## config.mk

```make
export PLATFORM = asap7
export DESIGN_NAME = seven_seg_scan_driver
export DESIGN_NICKNAME = d
export VERILOG_FILES = /design/src/rtl/seven_seg_pkg.sv /design/src/rtl/seven_seg_encoder.sv /design/src/rtl/seven_seg_scan_driver.sv
export SDC_FILE = /design/constraint.sdc
export NUM_CORES = 1
export LEC_CHECK = 0
export BUFFER_PORTS_ARGS = -buffer_cell BUFx2_ASAP7_75t_R
export CAP_MARGIN = 40
export CORE_ASPECT_RATIO = 0.6
export CORE_MARGIN = 1
export CORE_UTILIZATION = 31
export CORNER = BC
export CTS_BUF_LIST = BUFx8_ASAP7_75t_R
export DETAILED_ROUTE_END_ITERATION = 8
export SYNTH_ARGS = -nofsm -noshare
export SYNTH_HDL_FRONTEND = slang
export SYNTH_SLANG_ARGS = --single-unit
```

## constraint.sdc

```tcl
# times in ps, capacitances in fF
create_clock -name clk -period 250 [get_ports clk]
set_input_delay 37.5 -clock clk [delete_from_list [all_inputs] [get_ports clk]]
set_output_delay 37.5 -clock clk [all_outputs]
set_load 1 [all_outputs]
```

## src/rtl/seven_seg_pkg.sv

```systemverilog
// Shared seven-segment definitions: glyph patterns, segment bit positions
// and the scan-index one-hot helper.
package seven_seg_pkg;

    localparam int unsigned MAX_DIGITS = 32;

    localparam int unsigned SEG_A  = 7;
    localparam int unsigned SEG_B  = 6;
    localparam int unsigned SEG_C  = 5;
    localparam int unsigned SEG_D  = 4;
    localparam int unsigned SEG_E  = 3;
    localparam int unsigned SEG_F  = 2;
    localparam int unsigned SEG_G  = 1;
    localparam int unsigned SEG_DP = 0;

    localparam logic [7:0] SEG_BLANK = 8'h00;

    // a..g, MSB = a
    localparam logic [6:0] GLYPH_0 = 7'b1111110;
    localparam logic [6:0] GLYPH_1 = 7'b0110000;
    localparam logic [6:0] GLYPH_2 = 7'b1101101;
    localparam logic [6:0] GLYPH_3 = 7'b1111001;
    localparam logic [6:0] GLYPH_4 = 7'b0110011;
    localparam logic [6:0] GLYPH_5 = 7'b1011011;
    localparam logic [6:0] GLYPH_6 = 7'b1011111;
    localparam logic [6:0] GLYPH_7 = 7'b1110000;
    localparam logic [6:0] GLYPH_8 = 7'b1111111;
    localparam logic [6:0] GLYPH_9 = 7'b1111011;
    localparam logic [6:0] GLYPH_A = 7'b1110111;
    localparam logic [6:0] GLYPH_B = 7'b0011111;
    localparam logic [6:0] GLYPH_C = 7'b1001110;
    localparam logic [6:0] GLYPH_D = 7'b0111101;
    localparam logic [6:0] GLYPH_E = 7'b1001111;
    localparam logic [6:0] GLYPH_F = 7'b1000111;

    function automatic logic [MAX_DIGITS-1:0] idx_onehot(input int unsigned i);
        idx_onehot = '0;
        if (i < MAX_DIGITS)
            idx_onehot[i] = 1'b1;
    endfunction

endpackage

```

## src/rtl/seven_seg_encoder.sv

```systemverilog
// Combinational digit encoder: 4-bit code + dp + blank -> {a..g,dp}.
module seven_seg_encoder
    import seven_seg_pkg::*;
(
    input  logic [3:0] code,
    input  logic       dp,
    input  logic       blank,
    input  logic       hex_mode,
    output logic [7:0] seg
);

    logic [6:0] glyph;

    always_comb begin
        glyph = '0;
        case (code)
            4'd0:  glyph = GLYPH_0;
            4'd1:  glyph = GLYPH_1;
            4'd2:  glyph = GLYPH_2;
            4'd3:  glyph = GLYPH_3;
            4'd4:  glyph = GLYPH_4;
            4'd5:  glyph = GLYPH_5;
            4'd6:  glyph = GLYPH_6;
            4'd7:  glyph = GLYPH_7;
            4'd8:  glyph = GLYPH_8;
            4'd9:  glyph = GLYPH_9;
            4'd10: glyph = hex_mode ? GLYPH_A : '0;
            4'd11: glyph = hex_mode ? GLYPH_B : '0;
            4'd12: glyph = hex_mode ? GLYPH_C : '0;
            4'd13: glyph = hex_mode ? GLYPH_D : '0;
            4'd14: glyph = hex_mode ? GLYPH_E : '0;
            4'd15: glyph = hex_mode ? GLYPH_F : '0;
            default: glyph = '0;
        endcase
    end

    always_comb begin
        seg             = SEG_BLANK;
        seg[SEG_A:SEG_G] = blank ? 7'b0 : glyph;
        seg[SEG_DP]     = dp;
    end

endmodule

```

## src/rtl/seven_seg_scan_driver.sv

```systemverilog
// Time-multiplexed seven-segment scan driver with load-captured hold
// registers, leading-zero blanking and dead time between digit slots.
module seven_seg_scan_driver
    import seven_seg_pkg::*;
#(
    parameter int unsigned DIGITS   = 8,
    parameter int unsigned TICK_DIV = 1000,
    parameter int unsigned HEX_MODE = 0
) (
    input  logic                  clk,
    input  logic                  nrst,
    input  logic                  load,
    input  logic [4*DIGITS-1:0]   data_in,
    input  logic [DIGITS-1:0]     dp_in,
    input  logic                  blank_lz,
    input  logic                  en,
    output logic [7:0]            seg,
    output logic [DIGITS-1:0]     dig_sel,
    output logic                  frame_done
);

    localparam int unsigned IDX_W = $clog2(DIGITS);
    localparam int unsigned CNT_W = $clog2(TICK_DIV);
    localparam logic [CNT_W-1:0] CNT_LAST = CNT_W'(TICK_DIV - 1);
    localparam logic [IDX_W-1:0] IDX_LAST = IDX_W'(DIGITS - 1);

    logic [4*DIGITS-1:0] hold_data;
    logic [DIGITS-1:0]   hold_dp;
    logic                hold_lz;

    logic [CNT_W-1:0]    cnt;
    logic [IDX_W-1:0]    idx;
    logic                wrapped;

    logic [DIGITS-1:0]   lz_mask;
    logic                lz_run;
    logic [DIGITS-1:0]   sel_onehot;
    logic [3:0]          cur_code;
    logic                cur_dp;
    logic                cur_blank;
    logic [7:0]          enc_seg;

    always_ff @(posedge clk or negedge nrst) begin
        if (!nrst) begin
            hold_data <= '0;
            hold_dp   <= '0;
            hold_lz   <= 1'b0;
        end else if (load) begin
            hold_data <= data_in;
            hold_dp   <= dp_in;
            hold_lz   <= blank_lz;
        end
    end

    // Walk down from the top digit; a digit blanks while every digit at or
    // above it is zero. Digit 0 is never part of the mask.
    always_comb begin
        lz_mask = '0;
        lz_run  = hold_lz;
        for (int unsigned k = 0; k < DIGITS - 1; k++) begin
            lz_run = lz_run && (hold_data[4*(DIGITS-1-k) +: 4] == 4'd0);
            lz_mask[DIGITS-1-k] = lz_run;
        end
    end

    always_comb begin
        cur_code  = '0;
        cur_dp    = 1'b0;
        cur_blank = 1'b0;
        for (int unsigned i = 0; i < DIGITS; i++) begin
            if (idx == IDX_W'(i)) begin
                cur_code  = hold_data[4*i +: 4];
                cur_dp    = hold_dp[i];
                cur_blank = lz_mask[i];
            end
        end
        sel_onehot = DIGITS'(idx_onehot(32'(idx)));
    end

    seven_seg_encoder u_encoder (
        .code     (cur_code),
        .dp       (cur_dp),
        .blank    (cur_blank),
        .hex_mode (HEX_MODE != 0),
        .seg      (enc_seg)
    );

    // wrapped marks the edge that took idx from the last digit back to 0, so
    // a restart from enable (also cnt=0, idx=0) does not raise frame_done.
    always_ff @(posedge clk or negedge nrst) begin
        if (!nrst) begin
            cnt        <= '0;
            idx        <= '0;
            wrapped    <= 1'b0;
            seg        <= '0;
            dig_sel    <= '0;
            frame_done <= 1'b0;
        end else if (!en) begin
            cnt        <= '0;
            idx        <= '0;
            wrapped    <= 1'b0;
            seg        <= '0;
            dig_sel    <= '0;
            frame_done <= 1'b0;
        end else begin
            seg        <= enc_seg;
            dig_sel    <= (cnt == '0) ? '0 : sel_onehot;
            frame_done <= wrapped;
            wrapped    <= (cnt == CNT_LAST) && (idx == IDX_LAST);
            if (cnt == CNT_LAST) begin
                cnt <= '0;
                idx <= (idx == IDX_LAST) ? '0 : idx + 1'b1;
            end else begin
                cnt <= cnt + 1'b1;
            end
        end
    end

endmodule

```

# After elaboration in Yosys (flattened, before gate mapping)

Index checks and enable logic that the tools add are counted.

Register bits after elaboration: 72
Bits in latches: 0
RAM bits: 0
ROM bits: 0
Output and inout port bits: 17
Memories kept: 0

$add $sub $neg: 2
Multipliers: 0
Divide/modulo/power cells: 0
Magnitude comparators: 2
Equal/unequal tests: 24
Shift operators: 0
Multiplexer cells: 37
Bitwise logic cells: 0
Reductions and logical operators: 20

Operators by type and width:

| operator              | count |
|---|---|
| $pmux 7 s11           | 1 |
| $eq 4x4->1 const B    | 8 |
| $logic_not 4->1       | 8 |
| $mux 4                | 8 |
| $mux 8                | 3 |
| $mux 10               | 2 |
| $mux 1                | 18 |
| $eq 4x3->1 const B    | 4 |
| $eq 3x3->1 const B    | 4 |
| $add 10x1->10 const B | 1 |
| $eq 10x10->1 const B  | 1 |
| $logic_not 10->1      | 1 |
| $logic_and 1x1->1     | 9 |
| $mux 3                | 3 |
| $eq 4x2->1 const B    | 2 |
| $mux 7                | 1 |
| $eq 3x2->1 const B    | 2 |
| $lt 3x6->1 const B    | 1 |
| $reduce_or 6->1       | 1 |
| $eq 4x1->1 const B    | 1 |
| $add 3x1->3 const B   | 1 |
| $demux 1 s3           | 1 |
| $eq 3x1->1 const B    | 1 |
| $ge 3x1->1 const B    | 1 |
| other kinds (2)       | 2 |

# Longest topological paths before layout

Gate-level depths: netlist (run 1).

Word-level depth: 17
Depth in mapped cells: 8
Mapped depth without buffers: 7

# Hierarchy

From an unflattened synthesis (run 1), not the netlist that was laid out.

Cells, all modules: 366
Area, all modules: 54.252 sq um

By module, submodules not included:

| module                | times used | cells each | area an instance (sq um) |
|---|---|---|---|
| seven_seg_scan_driver | 1          | 321        | 49.441 |
| seven_seg_encoder     | 1          | 45         | 4.811 |

# Worst setup path before layout (run 1)

Ideal clock, no wire load.

Path type: register to register
From: register cnt[0]
To: register cnt[9]
Setup time: 14.6 ps
Arrival: 219.5 ps
Required time: 235.4 ps
Path slack: 15.9 ps
Stages on the path, launching flop included: 8
Period minus slack after synthesis: 234.1 ps
Path through: DFFASRHQNx1 OR3x1 OR3x1 OR2x2 OR3x1 OR2x2 XOR2x2 AND2x2

Word-level cells in the longest chain between the ends: 3

Ends and longest elaborated chain:

| what                                          | RTL line                                                   | text |
|---|---|---|
| start, declared                               | seven_seg_scan_driver.sv:31                                | `logic [CNT_W-1:0] cnt;` |
| start signal, assigned                        | seven_seg_scan_driver.sv:114                               | `cnt <= cnt + 1'b1;` |
| $add 10x1->10 or $eq 10x10->1 (tied branches) | seven_seg_scan_driver.sv:114, seven_seg_scan_driver.sv:110 |  |
| $mux 10 *                                     | seven_seg_scan_driver.sv:110                               | `if (cnt == CNT_LAST) begin` |
| $mux 10 *                                     | seven_seg_scan_driver.sv:98                                | `end else if (!en) begin` |

Mark *: on every way between the ends. The rest lies on a longest branch, timed or not.
A chain may end at the register's enable or synchronous reset.

# Worst setup path after layout (run 1)

From: register idx[0]
To: register seg[7]

Word-level cells in the longest chain between the ends: 14

Ends and longest elaborated chain:

| what                             | RTL line                     | text |
|---|---|---|
| start, declared                  | seven_seg_scan_driver.sv:32  | `logic [IDX_W-1:0] idx;` |
| start signal, assigned           | seven_seg_scan_driver.sv:112 | `idx <= (idx == IDX_LAST) ? '0 : idx + 1'b1;` |
| $logic_not 3->1                  | seven_seg_scan_driver.sv:71  | `if (idx == IDX_W'(i)) begin` |
| $mux 4 (8 in a row)              | seven_seg_scan_driver.sv:71  |  |
| $eq 4x4->1                       | seven_seg_encoder.sv:16      | `case (code)` |
| $reduce_or 6->1 (no source line) | -                            |  |
| $pmux 7 s11                      | seven_seg_encoder.sv:16      |  |
| $mux 7 *                         | seven_seg_encoder.sv:39      | `seg[SEG_A:SEG_G] = blank ? 7'b0 : glyph;` |
| $mux 8 *                         | seven_seg_scan_driver.sv:98  |  |
| end signal, assigned             | seven_seg_scan_driver.sv:106 | `seg <= enc_seg;` |
| end, declared                    | seven_seg_scan_driver.sv:17  | `output logic [7:0] seg,` |

Marks and branches as above.

==> impl_metrics.prom, run 1 <==
# TYPE chip_impl_metric gauge
chip_impl_metric{name="vias_after_detailed_routing",unit=""} 3708
chip_impl_metric{name="standard_cell_rows",unit=""} 37
chip_impl_metric{name="worst_vdd_ir",unit="uV"} 3311
chip_impl_metric{name="worst_slew_margin_rel",unit="%"} 40.74
chip_impl_metric{name="max_freq",unit="MHz"} 4121
chip_impl_metric{name="synth_xor_xnor_area_share",unit="%"} 2.446
chip_impl_metric{name="core_area",unit="um^2"} 168.3
chip_impl_metric{name="synth-adder-area-share",unit="%"} 0
chip_impl_metric{name="worst-endpoint-required",unit="ps"} 277
chip_impl_metric{name="postCtsSetupBuffers",unit=""} 0
chip_impl_metric{name="preCtsSetupSlack",unit="ps"} 11.13
chip_impl_metric{name="post_cts_hold_buffer_count",unit=""} 0
chip_impl_info{name="cts_root_buffer",value="BUFx8"} 1
chip_impl_metric{name="dp_hpwl",unit="um"} 868.1
chip_impl_metric{name="cts_clk_pin_slew_worst_paths",unit="ps"} 14
chip_impl_metric{name="place.detailed.instances",unit=""} 560
chip_impl_info{name="type_of_origin_of_the_critical_path",value="register"} 1
chip_impl_metric{name="p_sw_share",unit="%"} 30.75
chip_impl_metric{name="post_detailed_route_drc_marker_count",unit=""} 0
chip_impl_info{name="synth_comb_area_leader",value="simple AND/OR/NAND/NOR gates"} 1
chip_impl_metric{name="diodes",unit=""} 0
chip_impl_metric{name="postRouteWirelength",unit="um"} 1133
chip_impl_metric{name="1st_iter_drt_viols",unit=""} 103
chip_impl_metric{name="clockBufferDepth",unit=""} 2
chip_impl_metric{name="cts-htree-levels",unit=""} 3
chip_impl_metric{name="hold_viol",unit=""} 0
chip_impl_metric{name="grtUsageTotal",unit="%"} 6.179
chip_impl_metric{name="design_power_total",unit="mW"} 0.8851
chip_impl_metric{name="hold_slack",unit="ps"} 7.156
chip_impl_metric{name="final.period_utilization",unit="%"} 97.08
chip_impl_metric{name="detail_route.vias_per_cell",unit=""} 6.438
chip_impl_metric{name="postPlaceCellArea",unit="um^2"} 62.75
chip_impl_metric{name="place_congestion",unit=""} 0.5969
chip_impl_metric{name="latest_clock_arrival_within_the_worst_skew_pair",unit="ps"} 41
chip_impl_metric{name="grt_max_degree",unit=""} 73
chip_impl_metric{name="arrival",unit="ps"} 270
chip_impl_metric{name="drive_gt1_share",unit="%"} 33.07
chip_impl_metric{name="syn-mean-instance-area",unit="um^2"} 0.1490
chip_impl_metric{name="cellLeakagePower",unit="nW"} 30.93
chip_impl_metric{name="antenna_violating_nets_post_route",unit=""} 0
chip_impl_metric{name="synth_area",unit="um^2"} 53.06
chip_impl_metric{name="warnings_synthesis",unit=""} 1
chip_impl_metric{name="fin_worst_skew",unit="ps"} 2.870
chip_impl_metric{name="final_core_util",unit="%"} 38.57
chip_impl_info{name="prevailing_post_synth_register_cell",value="DFFASRHQNx1"} 1
chip_impl_metric{name="net-switching-power",unit="mW"} 0.2722
chip_impl_metric{name="detailedRoute.firstPassIterationCount",unit=""} 4
chip_impl_info{name="unrepaired_setup_endpoints_after_global_routing",value="false"} 1
chip_impl_metric{name="die-height",unit="um"} 12.13
chip_impl_info{name="cts_tree",value="built"} 1
chip_impl_metric{name="clkPwrFrac",unit="%"} 40.5
chip_impl_metric{name="initial_utilization",unit="%"} 31.52
chip_impl_metric{name="numPortBuffers",unit=""} 61
chip_impl_metric{name="setup_viol_count_final",unit=""} 0
chip_impl_metric{name="fillers",unit=""} 862
chip_impl_metric{name="crit_path_max_fanout",unit=""} 20
chip_impl_metric{name="post_layout_nonfiller_instances",unit=""} 576
chip_impl_metric{name="num-nets-final",unit=""} 542
chip_impl_metric{name="wire_per_inst",unit="um"} 1.967
chip_impl_metric{name="yosys_register_bits",unit=""} 72
chip_impl_metric{name="syn-instance-count",unit=""} 356
chip_impl_metric{name="share_of_synthesized_cell_area_in_and_or_nand_and_nor_gates",unit="%"} 24.07
chip_impl_info{name="crit_type",value="reg2reg"} 1
chip_impl_metric{name="drv_slew",unit=""} 0
chip_impl_info{name="crit_path_end_kind",value="register"} 1
chip_impl_metric{name="resized_cells_post_cts",unit=""} 0
chip_impl_metric{name="max-cap-violations",unit=""} 0
chip_impl_metric{name="seqCellArea",unit="um^2"} 27.29
chip_impl_metric{name="die_w",unit="um"} 18.89
chip_impl_metric{name="synth_async_sr_flop_share",unit="%"} 100.0
chip_impl_metric{name="cts.sinks",unit=""} 72
chip_impl_metric{name="grt_pass1_wl",unit="um"} 1791
chip_impl_metric{name="fin_crit",unit="ps"} 242.7
chip_impl_metric{name="multi_input_logic_area",unit="um^2"} 22.58
chip_impl_metric{name="globalRouteOverflowTotal",unit=""} 0
chip_impl_metric{name="numCtsBuffers",unit=""} 9
chip_impl_metric{name="internal-power",unit="mW"} 0.6128
chip_impl_info{name="outcome",value="finished, final reports clean"} 1
chip_impl_metric{name="worst_slack",unit="ps"} 7.312
chip_impl_metric{name="synth_compound_area_share",unit="%"} 16.05
chip_impl_metric{name="seq_power_share",unit="%"} 41.7
chip_impl_info{name="min-delay-path-class",value="in2reg"} 1
chip_impl_metric{name="finalSetupTns",unit="ps"} 0
chip_impl_metric{name="area_delta_synth_final",unit="%"} 22.37
chip_impl_metric{name="final_area",unit="um^2"} 64.92
chip_impl_metric{name="synth-seq-area-share",unit="%"} 51.44
chip_impl_metric{name="floorplan.die_area",unit="um^2"} 229.2
chip_impl_metric{name="power.density",unit="nW/um^2"} 13630
chip_impl_metric{name="number_of_global_route_vias_before_repair",unit=""} 3485
chip_impl_metric{name="io_pins",unit=""} 62
chip_impl_metric{name="comb_power_share",unit="%"} 17.8
chip_impl_metric{name="synth.distinct_cells",unit=""} 37
chip_impl_metric{name="tightest_slew",unit="ps"} 189.6
## critical path: stages, from the launching register on
cell and delay, ps:
DFFASRHQNx1 53, BUFx6f 25, AND2x2 20, OA211x2 26, NOR2x1 10, AND4x1 40
AND2x2 21, OA21x2 15, OA21x2 15
## layer usage
| layer | vias to the layer above | track usage [%] | share of wire (%) | routed length, um |
|---|---|---|---|---|
| M4 | 31 | 2.785 | 10 | 113 |
| M2 | 2058 | 16.78 | 47 | 536 |
| M7 | - | 0.02513 | 0 | 0 |
| M6 | 0 | 0 | 0 | 0 |
| M3 | 220 | 9.898 | 41 | 462 |
| M5 | 0 | 1.196 | 1.8 | 20 |
| M1 | 1399 | - | - | - |
## sequential cells by signal (all words and copies together) (netlist names)
register / cells
frame_done: 1
hold_data: 32
hold_lz: 1
idx: 3
seg: 8
dig_sel: 8
cnt: 10
wrapped: 1
hold_dp: 8
## power groups by stage
| stage | clock, mW | combinational, mW | sequential [mW] |
|---|---|---|---|
| after floorplan | 0 | 0.112 | 0.371 |
| after global placement | 0 | 0.156 | 0.375 |
| after detailed placement | 0 | 0.157 | 0.375 |
| after CTS | 0.364 | 0.158 | 0.369 |
| after global routing | 0.377 | 0.166 | 0.371 |
| final | 0.359 | 0.158 | 0.369 |
## cell type report
cell class              count  area share [%]
repair buffers             76           9.230
clock buffers              10           2.695
multi-input cells         231           34.79
clock inverters             6          0.6512
flip-flops and latches     72           42.04
inverters                  35           2.425
well taps                  74           3.324
tie cells                  72           4.851
## cell families after synthesis
group / Yosys count
buffers and inverters: 52
DFF: 72
AOI/OAI and AO/OA: 83
and+or+nand+nor: 140
xor gates and xnor gates: 8
other: 1
## placed cells by master, fill, tap and decap left out, types with 9 or more instances in the layout
master and instances:
OR3x1 9, INVx1 33, NAND2x1 24, NOR2x1 36, OA211x2 11, AND2x2 33
BUFx8 10, AND3x1 13, BUFx2 61, BUFx3 11, AO21x1 45, TIEHIx1 72
DFFASRHQNx1 72, OA21x2 10
## worst paths after layout
check                      slack (ps)  depth (start not counted)   startpoint       endpoint
hold reg to reg                    36                          1      wrapped     frame_done
setup / recovery                    7                          8       idx[0]         seg[7]
setup reg to reg                    7                          8       idx[0]         seg[7]
min in group asynchronous          11                          2         nrst     hold_dp[7]
max in group asynchronous         179                          2         nrst     dig_sel[6]
hold / removal                      7                          2  data_in[24]  hold_data[24]
## cell usage after synthesis, types with 2 or more instances
| library cell | count | area share (%) |
|---|---|---|
| XOR2x2 | 3 | 0.91 |
| NAND2x1 | 24 | 4.0 |
| OA21x2 | 10 | 1.9 |
| OR3x1 | 9 | 1.5 |
| OR4x1 | 4 | 0.77 |
| AO32x1 | 2 | 0.44 |
| AND5x1 | 3 | 0.66 |
| AO33x2 | 2 | 0.55 |
| BUFx2 | 11 | 1.5 |
| BUFx3 | 3 | 0.49 |
| DFFASRHQNx1 | 72 | 51 |
| AOI21x1 | 5 | 1.1 |
| OAI21x1 | 3 | 0.66 |
| AND4x1 | 8 | 1.5 |
| NOR2x1 | 36 | 5.9 |
| AND2x2 | 33 | 5.4 |
| INVx2 | 3 | 0.33 |
| INVx1 | 32 | 2.6 |
| AND3x1 | 13 | 2.1 |
| AOI211x1 | 3 | 0.99 |
| OA211x2 | 11 | 2.4 |
| OR2x2 | 4 | 0.66 |
| XNOR2x2 | 4 | 1.2 |
| AO21x1 | 45 | 7.4 |
No activity file was read; power rests on OpenSTA's default activity.
==> run 2, diff against run 1 <==
--- a/config.mk
+++ b/config.mk
@@ -7,12 +7,15 @@
 export LEC_CHECK = 0
 export BUFFER_PORTS_ARGS = -buffer_cell BUFx2_ASAP7_75t_R
 export CAP_MARGIN = 40
+export CELL_PAD_IN_SITES_DETAIL_PLACEMENT = 1
+export CELL_PAD_IN_SITES_GLOBAL_PLACEMENT = 1
 export CORE_ASPECT_RATIO = 0.6
 export CORE_MARGIN = 1
 export CORE_UTILIZATION = 31
 export CORNER = BC
 export CTS_BUF_LIST = BUFx8_ASAP7_75t_R
 export DETAILED_ROUTE_END_ITERATION = 8
+export PLACE_DENSITY_LB_ADDON = 0.1
 export SYNTH_ARGS = -nofsm -noshare
 export SYNTH_HDL_FRONTEND = slang
 export SYNTH_SLANG_ARGS = --single-unit
==> impl_metrics.prom, run 2 (synthesis gave the netlist of run 1 again) <==
# TYPE chip_impl_metric gauge
chip_impl_info{name="outcome",value="finished, final reports clean"} 1
chip_impl_metric{name="detailedRoute.firstPassIterationCount",unit=""} 4
chip_impl_metric{name="1st_iter_drt_viols",unit=""} 110
chip_impl_metric{name="dp_hpwl",unit="um"} 897
chip_impl_metric{name="postRouteWirelength",unit="um"} 1180
chip_impl_metric{name="die_w",unit="um"} 18.89
chip_impl_info{name="most-common-layout-cells",value="72 x DFFASRHQNx1, 72 x TIEHIx1, 61 x BUFx2, 45 x AO21x1, 36 x NOR2x1"} 1
chip_impl_metric{name="fillers",unit=""} 1024
chip_impl_info{name="layout_top_registers",value="hold_data x32, cnt x10"} 1
chip_impl_metric{name="numPortBuffers",unit=""} 61
chip_impl_metric{name="detail_route.vias_per_cell",unit=""} 6.281
chip_impl_metric{name="worst-endpoint-required",unit="ps"} 277
chip_impl_metric{name="grtUsageTotal",unit="%"} 6.477
chip_impl_metric{name="grt_max_degree",unit=""} 41
chip_impl_metric{name="initial_utilization",unit="%"} 31.52
chip_impl_metric{name="power.density",unit="nW/um^2"} 13860
chip_impl_metric{name="max_stage_delay",unit="ps"} 57
chip_impl_metric{name="io_pins",unit=""} 62
chip_impl_metric{name="worst_vdd_ir",unit="uV"} 3552
chip_impl_metric{name="vias_after_detailed_routing",unit=""} 3618
chip_impl_metric{name="fin_crit",unit="ps"} 243.8
chip_impl_metric{name="post_layout_nonfiller_instances",unit=""} 576
chip_impl_metric{name="clockBufferDepth",unit=""} 2
chip_impl_info{name="unrepaired_setup_endpoints_after_global_routing",value="false"} 1
chip_impl_metric{name="setup_viol_count_final",unit=""} 0
chip_impl_info{name="cts_tree",value="built"} 1
chip_impl_metric{name="area_delta_synth_final",unit="%"} 22.37
chip_impl_metric{name="internal-power",unit="mW"} 0.6279
chip_impl_info{name="crit_path_end_kind",value="register"} 1
chip_impl_metric{name="num-nets-final",unit=""} 542
chip_impl_info{name="type_of_origin_of_the_critical_path",value="register"} 1
chip_impl_metric{name="finalSetupTns",unit="ps"} 0
chip_impl_metric{name="floorplan.die_area",unit="um^2"} 229.2
chip_impl_metric{name="regToRegSetupSlack",unit="ps"} 6
chip_impl_metric{name="comb_power_share",unit="%"} 17.3
chip_impl_metric{name="cts.sinks",unit=""} 72
chip_impl_metric{name="fin_worst_skew",unit="ps"} 3.814
chip_impl_metric{name="hold_viol",unit=""} 0
chip_impl_metric{name="standard_cell_rows",unit=""} 37
chip_impl_metric{name="cts-htree-levels",unit=""} 3
chip_impl_metric{name="antenna_violating_nets_post_route",unit=""} 0
chip_impl_metric{name="diodes",unit=""} 0
chip_impl_info{name="critPathTopFamily",value="simple AND/OR/NAND/NOR gates"} 1
chip_impl_metric{name="place_congestion",unit=""} 0.5684
chip_impl_metric{name="post_cts_hold_buffer_count",unit=""} 0
chip_impl_metric{name="clkPwrFrac",unit="%"} 41.6
chip_impl_metric{name="core_area",unit="um^2"} 168.3
chip_impl_metric{name="latest_clock_arrival_within_the_worst_skew_pair",unit="ps"} 43
chip_impl_info{name="registers.top_by_ff_count",value="hold_data"} 1
chip_impl_metric{name="arrival",unit="ps"} 271
chip_impl_metric{name="seq_power_share",unit="%"} 41.1
chip_impl_metric{name="place.detailed.instances",unit=""} 559
chip_impl_metric{name="die-height",unit="um"} 12.13
chip_impl_metric{name="tightest_slew",unit="ps"} 125.5
chip_impl_metric{name="net-switching-power",unit="mW"} 0.2718
chip_impl_metric{name="largest_register_ff_count",unit=""} 32
chip_impl_info{name="crit_type",value="reg2reg"} 1
chip_impl_metric{name="max_freq",unit="MHz"} 4102
chip_impl_metric{name="design_power_total",unit="mW"} 0.8998
chip_impl_info{name="critPathMostFrequentCell",value="OA21x2"} 1
chip_impl_metric{name="worstPathBufferInverterCount",unit=""} 1
chip_impl_info{name="cp_slowest_cell",value="DFFASRHQNx1"} 1
chip_impl_metric{name="numCtsBuffers",unit=""} 9
chip_impl_metric{name="number_of_global_route_vias_before_repair",unit=""} 3505
chip_impl_info{name="path_cells",value="BUFx3, NAND2x1, OA33x2, AND4x1, AND2x2, OA21x2, OA21x2"} 1
chip_impl_info{name="cts_root_buffer",value="BUFx8"} 1
chip_impl_metric{name="final.period_utilization",unit="%"} 97.51
chip_impl_metric{name="wire_per_inst",unit="um"} 2.049
chip_impl_metric{name="crit_path_max_fanout",unit=""} 12
chip_impl_metric{name="p_sw_share",unit="%"} 30.21
chip_impl_metric{name="post_detailed_route_drc_marker_count",unit=""} 0
chip_impl_metric{name="max-cap-violations",unit=""} 0
chip_impl_metric{name="worst_slew_margin_rel",unit="%"} 60.78
chip_impl_metric{name="grt_pass1_wl",unit="um"} 1858
chip_impl_metric{name="drv_slew",unit=""} 0
chip_impl_metric{name="cellLeakagePower",unit="nW"} 31.03
chip_impl_metric{name="cts_clk_pin_slew_worst_paths",unit="ps"} 14
chip_impl_metric{name="globalRouteOverflowTotal",unit=""} 0
chip_impl_info{name="min-delay-path-class",value="in2reg"} 1
chip_impl_metric{name="drive_gt1_share",unit="%"} 33.27
run 2: cell types whose count changed in the layout (fill, tap and decap cells not counted):
cell,change
BUFx8,+1
INVx5,-1
BUFx3,+2
INVx4,+1
INVx1,-1
BUFx6f,-2
run 2: what timing repair did:
action | CTS | global route
setup endpoints to repair | 0 | 1
gates resized for setup | 0 | 0
setup buffers | 0 | 1
run 2: final timing paths:
kind	cells after the start	end	start
setup / recovery	7	seg[7]	idx[2]
hold / removal	2	hold_data[14]	data_in[14]
setup reg to reg	7	seg[7]	idx[2]
hold reg to reg	1	frame_done	wrapped
max in group asynchronous	2	idx[1]	nrst
min in group asynchronous	1	hold_data[27]	nrst
run 2: power groups by stage:
| stage | logic [mW] | registers, mW | clock network (mW) |
|---|---|---|---|
| after detailed placement | 0.157 | 0.376 | 0 |
| after CTS | 0.157 | 0.370 | 0.381 |
| after global placement | 0.156 | 0.377 | 0 |
| final | 0.156 | 0.369 | 0.375 |
| after floorplan | 0.112 | 0.371 | 0 |
| after global routing | 0.166 | 0.372 | 0.398 |
run 2: layout make-up:
class	count	area, um^2	area share (%)
multi-input cells	231	22.58	34.79
clock inverters	5	0.3645	0.5614
tie cells	72	3.149	4.851
inverters	35	1.575	2.425
flip-flops and latches	72	27.29	42.04
repair buffers	76	5.876	9.050
clock buffers	11	1.925	2.964
well taps	74	2.158	3.324
run 2: metal layers:
layer / up-vias / wire (um) / GRT usage (%)
M1: 1399 / - / -
M6: 0 / 1 / 0.1063
M7: - / 0 / 0.05025
M4: 30 / 80 / 2.920
M2: 2040 / 615 / 17.84
M5: 2 / 24 / 1.359
M3: 147 / 457 / 10.02
run 2: per-stage QoR:
step           hold WS, ps  area [um^2]  util (%)  setup WS, ps
2_1_floorplan        20.60        56.16         -         15.90
3_3_place_gp         37.05        62.55     37.16         8.562
3_5_place_dp         36.75        62.55     37.16         5.896
4_1_cts              5.949        64.84     38.52         3.385
5_1_grt              3.971        64.92     38.57        0.9686
6_report             5.537        64.92     38.57         6.219
run 2: worst reg2reg max path: stages (launching register included):
cell	delay, ps
DFFASRHQNx1	57
BUFx3	31
NAND2x1	22
OA33x2	25
AND4x1	42
AND2x2	24
OA21x2	15
OA21x2	15
==> run 3, diff against run 2 <==
--- a/config.mk
+++ b/config.mk
@@ -5,17 +5,18 @@
 export SDC_FILE = /design/constraint.sdc
 export NUM_CORES = 1
 export LEC_CHECK = 0
+export ABC_CLOCK_PERIOD_IN_PS = 250
 export BUFFER_PORTS_ARGS = -buffer_cell BUFx2_ASAP7_75t_R
 export CAP_MARGIN = 40
 export CELL_PAD_IN_SITES_DETAIL_PLACEMENT = 1
 export CELL_PAD_IN_SITES_GLOBAL_PLACEMENT = 1
 export CORE_ASPECT_RATIO = 0.6
-export CORE_MARGIN = 1
+export CORE_MARGIN = 1.2
 export CORE_UTILIZATION = 31
 export CORNER = BC
 export CTS_BUF_LIST = BUFx8_ASAP7_75t_R
 export DETAILED_ROUTE_END_ITERATION = 8
-export PLACE_DENSITY_LB_ADDON = 0.1
+export PLACE_DENSITY_LB_ADDON = 0.05
 export SYNTH_ARGS = -nofsm -noshare
 export SYNTH_HDL_FRONTEND = slang
 export SYNTH_SLANG_ARGS = --single-unit
==> impl_metrics.prom, run 3 (synthesis gave the netlist of run 1 again) <==
# TYPE chip_impl_metric gauge
chip_impl_info{name="outcome",value="finished, final reports clean"} 1
chip_impl_metric{name="largest_register_ff_count",unit=""} 32
chip_impl_info{name="most-common-layout-cells",value="72 x DFFASRHQNx1, 72 x TIEHIx1, 61 x BUFx2, 45 x AO21x1, 36 x NOR2x1"} 1
chip_impl_info{name="registers.top_by_ff_count",value="hold_data"} 1
chip_impl_metric{name="grt_pass1_wl",unit="um"} 1904
chip_impl_metric{name="drive_gt1_share",unit="%"} 33.27
chip_impl_metric{name="post_layout_nonfiller_instances",unit=""} 574
chip_impl_metric{name="setup_viol_count_final",unit=""} 0
chip_impl_info{name="path_cells",value="BUFx6f, NOR2x2, OA211x2, NOR2x1, AND4x1, AND2x2, OA21x2, OA21x2"} 1
chip_impl_metric{name="crit_path_max_fanout",unit=""} 19
chip_impl_metric{name="vias_after_detailed_routing",unit=""} 3665
chip_impl_metric{name="detail_route.vias_per_cell",unit=""} 6.385
chip_impl_metric{name="hold_viol",unit=""} 0
chip_impl_metric{name="io_pins",unit=""} 62
chip_impl_metric{name="number_of_global_route_vias_before_repair",unit=""} 3557
chip_impl_metric{name="diodes",unit=""} 0
chip_impl_metric{name="num-nets-final",unit=""} 542
chip_impl_metric{name="die-height",unit="um"} 12.53
chip_impl_metric{name="fin_crit",unit="ps"} 241.1
chip_impl_info{name="layout_top_registers",value="hold_data x32, cnt x10"} 1
chip_impl_metric{name="fillers",unit=""} 1008
chip_impl_metric{name="worstPathBufferInverterCount",unit=""} 1
chip_impl_info{name="unrepaired_setup_endpoints_after_global_routing",value="false"} 1
chip_impl_metric{name="tightest_slew",unit="ps"} 91.69
chip_impl_metric{name="latest_clock_arrival_within_the_worst_skew_pair",unit="ps"} 44
chip_impl_metric{name="power.density",unit="nW/um^2"} 13600
chip_impl_metric{name="detail_route.wirelength.m2",unit="um"} 635
chip_impl_metric{name="post_cts_hold_buffer_count",unit=""} 0
chip_impl_metric{name="cts-htree-levels",unit=""} 3
chip_impl_metric{name="detailroute.wirelength.m4",unit="um"} 75
chip_impl_info{name="cts_root_buffer",value="BUFx8"} 1
chip_impl_metric{name="floorplan.die_area",unit="um^2"} 241.7
chip_impl_info{name="critPathMostFrequentCell",value="OA21x2"} 1
chip_impl_metric{name="cts_clk_pin_slew_worst_paths",unit="ps"} 16
chip_impl_info{name="crit_path_end_kind",value="register"} 1
chip_impl_metric{name="max_freq",unit="MHz"} 4148
chip_impl_metric{name="design_power_total",unit="mW"} 0.8803
chip_impl_metric{name="detailedRoute.firstPassIterationCount",unit=""} 3
chip_impl_metric{name="core_area",unit="um^2"} 163.2
chip_impl_info{name="cp_slowest_cell",value="DFFASRHQNx1"} 1
chip_impl_metric{name="resized_cells_post_cts",unit=""} 0
chip_impl_metric{name="numPortBuffers",unit=""} 61
chip_impl_metric{name="die_w",unit="um"} 19.29
chip_impl_metric{name="drv_slew",unit=""} 0
chip_impl_metric{name="cellLeakagePower",unit="nW"} 30.78
chip_impl_metric{name="worst_vdd_ir",unit="uV"} 3367
chip_impl_metric{name="standard_cell_rows",unit=""} 36
chip_impl_metric{name="grt_max_degree",unit=""} 39
chip_impl_metric{name="postRouteWirelength",unit="um"} 1220
chip_impl_metric{name="worst_slew_margin_rel",unit="%"} 71.35
chip_impl_info{name="critPathTopFamily",value="simple AND/OR/NAND/NOR gates"} 1
chip_impl_metric{name="wire_per_inst",unit="um"} 2.125
chip_impl_metric{name="finalSetupTns",unit="ps"} 0
chip_impl_metric{name="fin_worst_skew",unit="ps"} 4.549
chip_impl_metric{name="post_detailed_route_drc_marker_count",unit=""} 0
chip_impl_metric{name="max_stage_delay",unit="ps"} 43
chip_impl_info{name="min-delay-path-class",value="in2reg"} 1
chip_impl_metric{name="clockBufferDepth",unit=""} 2
chip_impl_metric{name="max-cap-violations",unit=""} 0
chip_impl_metric{name="area_delta_synth_final",unit="%"} 21.96
chip_impl_metric{name="place.detailed.instances",unit=""} 558
chip_impl_info{name="crit_type",value="reg2reg"} 1
chip_impl_metric{name="globalRouteOverflowTotal",unit=""} 0
chip_impl_metric{name="dp_hpwl",unit="um"} 949.5
chip_impl_metric{name="postCtsSetupBuffers",unit=""} 0
chip_impl_metric{name="route.m3.wl",unit="um"} 471
chip_impl_metric{name="1st_iter_drt_viols",unit=""} 88
chip_impl_metric{name="initial_utilization",unit="%"} 32.50
chip_impl_info{name="cts_tree",value="built"} 1
chip_impl_metric{name="numCtsBuffers",unit=""} 9
chip_impl_metric{name="arrival",unit="ps"} 269
chip_impl_info{name="type_of_origin_of_the_critical_path",value="register"} 1
chip_impl_metric{name="antenna_violating_nets_post_route",unit=""} 0
chip_impl_metric{name="grtUsageTotal",unit="%"} 6.455
chip_impl_metric{name="cts.sinks",unit=""} 72
chip_impl_metric{name="worst-endpoint-required",unit="ps"} 278
chip_impl_metric{name="place_congestion",unit=""} 0.5483
chip_impl_metric{name="final.period_utilization",unit="%"} 96.43
run 3: cell types whose count changed in the layout (fill, tap and decap cells not counted), sizes merged:
cell and change:
INV +2, BUF -2
run 3: final timing paths:
path                       slack, ps       start             to  cells after the start
hold / removal                     4  data_in[6]   hold_data[6]                      2
max in group asynchronous        187        nrst  hold_data[26]                      2
hold reg to reg                   35     wrapped     frame_done                      1
min in group asynchronous          4        nrst     hold_dp[0]                      1
setup / recovery                   9      idx[2]         seg[7]                      8
setup reg to reg                   9      idx[2]         seg[7]                      8
run 3: final cells by class:
cell class                 count  area [um^2]  share of cell area, %
inverter                      35        1.575                  2.434
tie                           72        3.149                  4.867
clock buffer                   9        1.575                  2.434
timing repair buffer          76        5.876                  9.081
tap                           72        2.100                  3.245
multi-input combinational    231        22.58                  34.90
clock inverter                 7       0.5540                 0.8562
sequential                    72        27.29                  42.18
run 3: per-layer routing:
| metal | up-vias | track usage (%) | share of wire (%) |
|---|---|---|---|
| M7 | - | 0 | 0 |
| M6 | 0 | 0 | 0 |
| M5 | 0 | 1.848 | 3.1 |
| M4 | 35 | 2.568 | 6.1 |
| M3 | 144 | 10.27 | 39 |
| M2 | 2086 | 17.32 | 52 |
| M1 | 1400 | - | - |
run 3: power by group:
part,internal [mW],switching (mW),total (mW)
Combinational,0.0781,0.0781,0.156
Sequential,0.342,0.0267,0.369
Clock,0.178,0.178,0.355
run 3: worst register-to-register path, delay by kind of cell, from the launching register on:
kind / cells / stage delay (ps)
AND/OR/NAND/NOR: 4 / 98
flip-flops: 1 / 43
AO/OA/AOI/OAI: 3 / 67
buffers and inverters: 1 / 20
run 3: per-stage QoR:
stage / instance area, um^2 / util (%) / hold slack [ps] / setup slack (ps)
2_1_floorplan: 56.16 / - / 20.60 / 15.90
3_3_place_gp: 62.58 / 38.34 / 37.10 / 16.69
3_5_place_dp: 62.58 / 38.34 / 36.97 / 14.01
4_1_cts: 64.71 / 39.64 / 4.393 / 10.87
5_1_grt: 64.71 / 39.64 / 3.613 / 3.636
6_report: 64.71 / 39.64 / 4.105 / 8.914
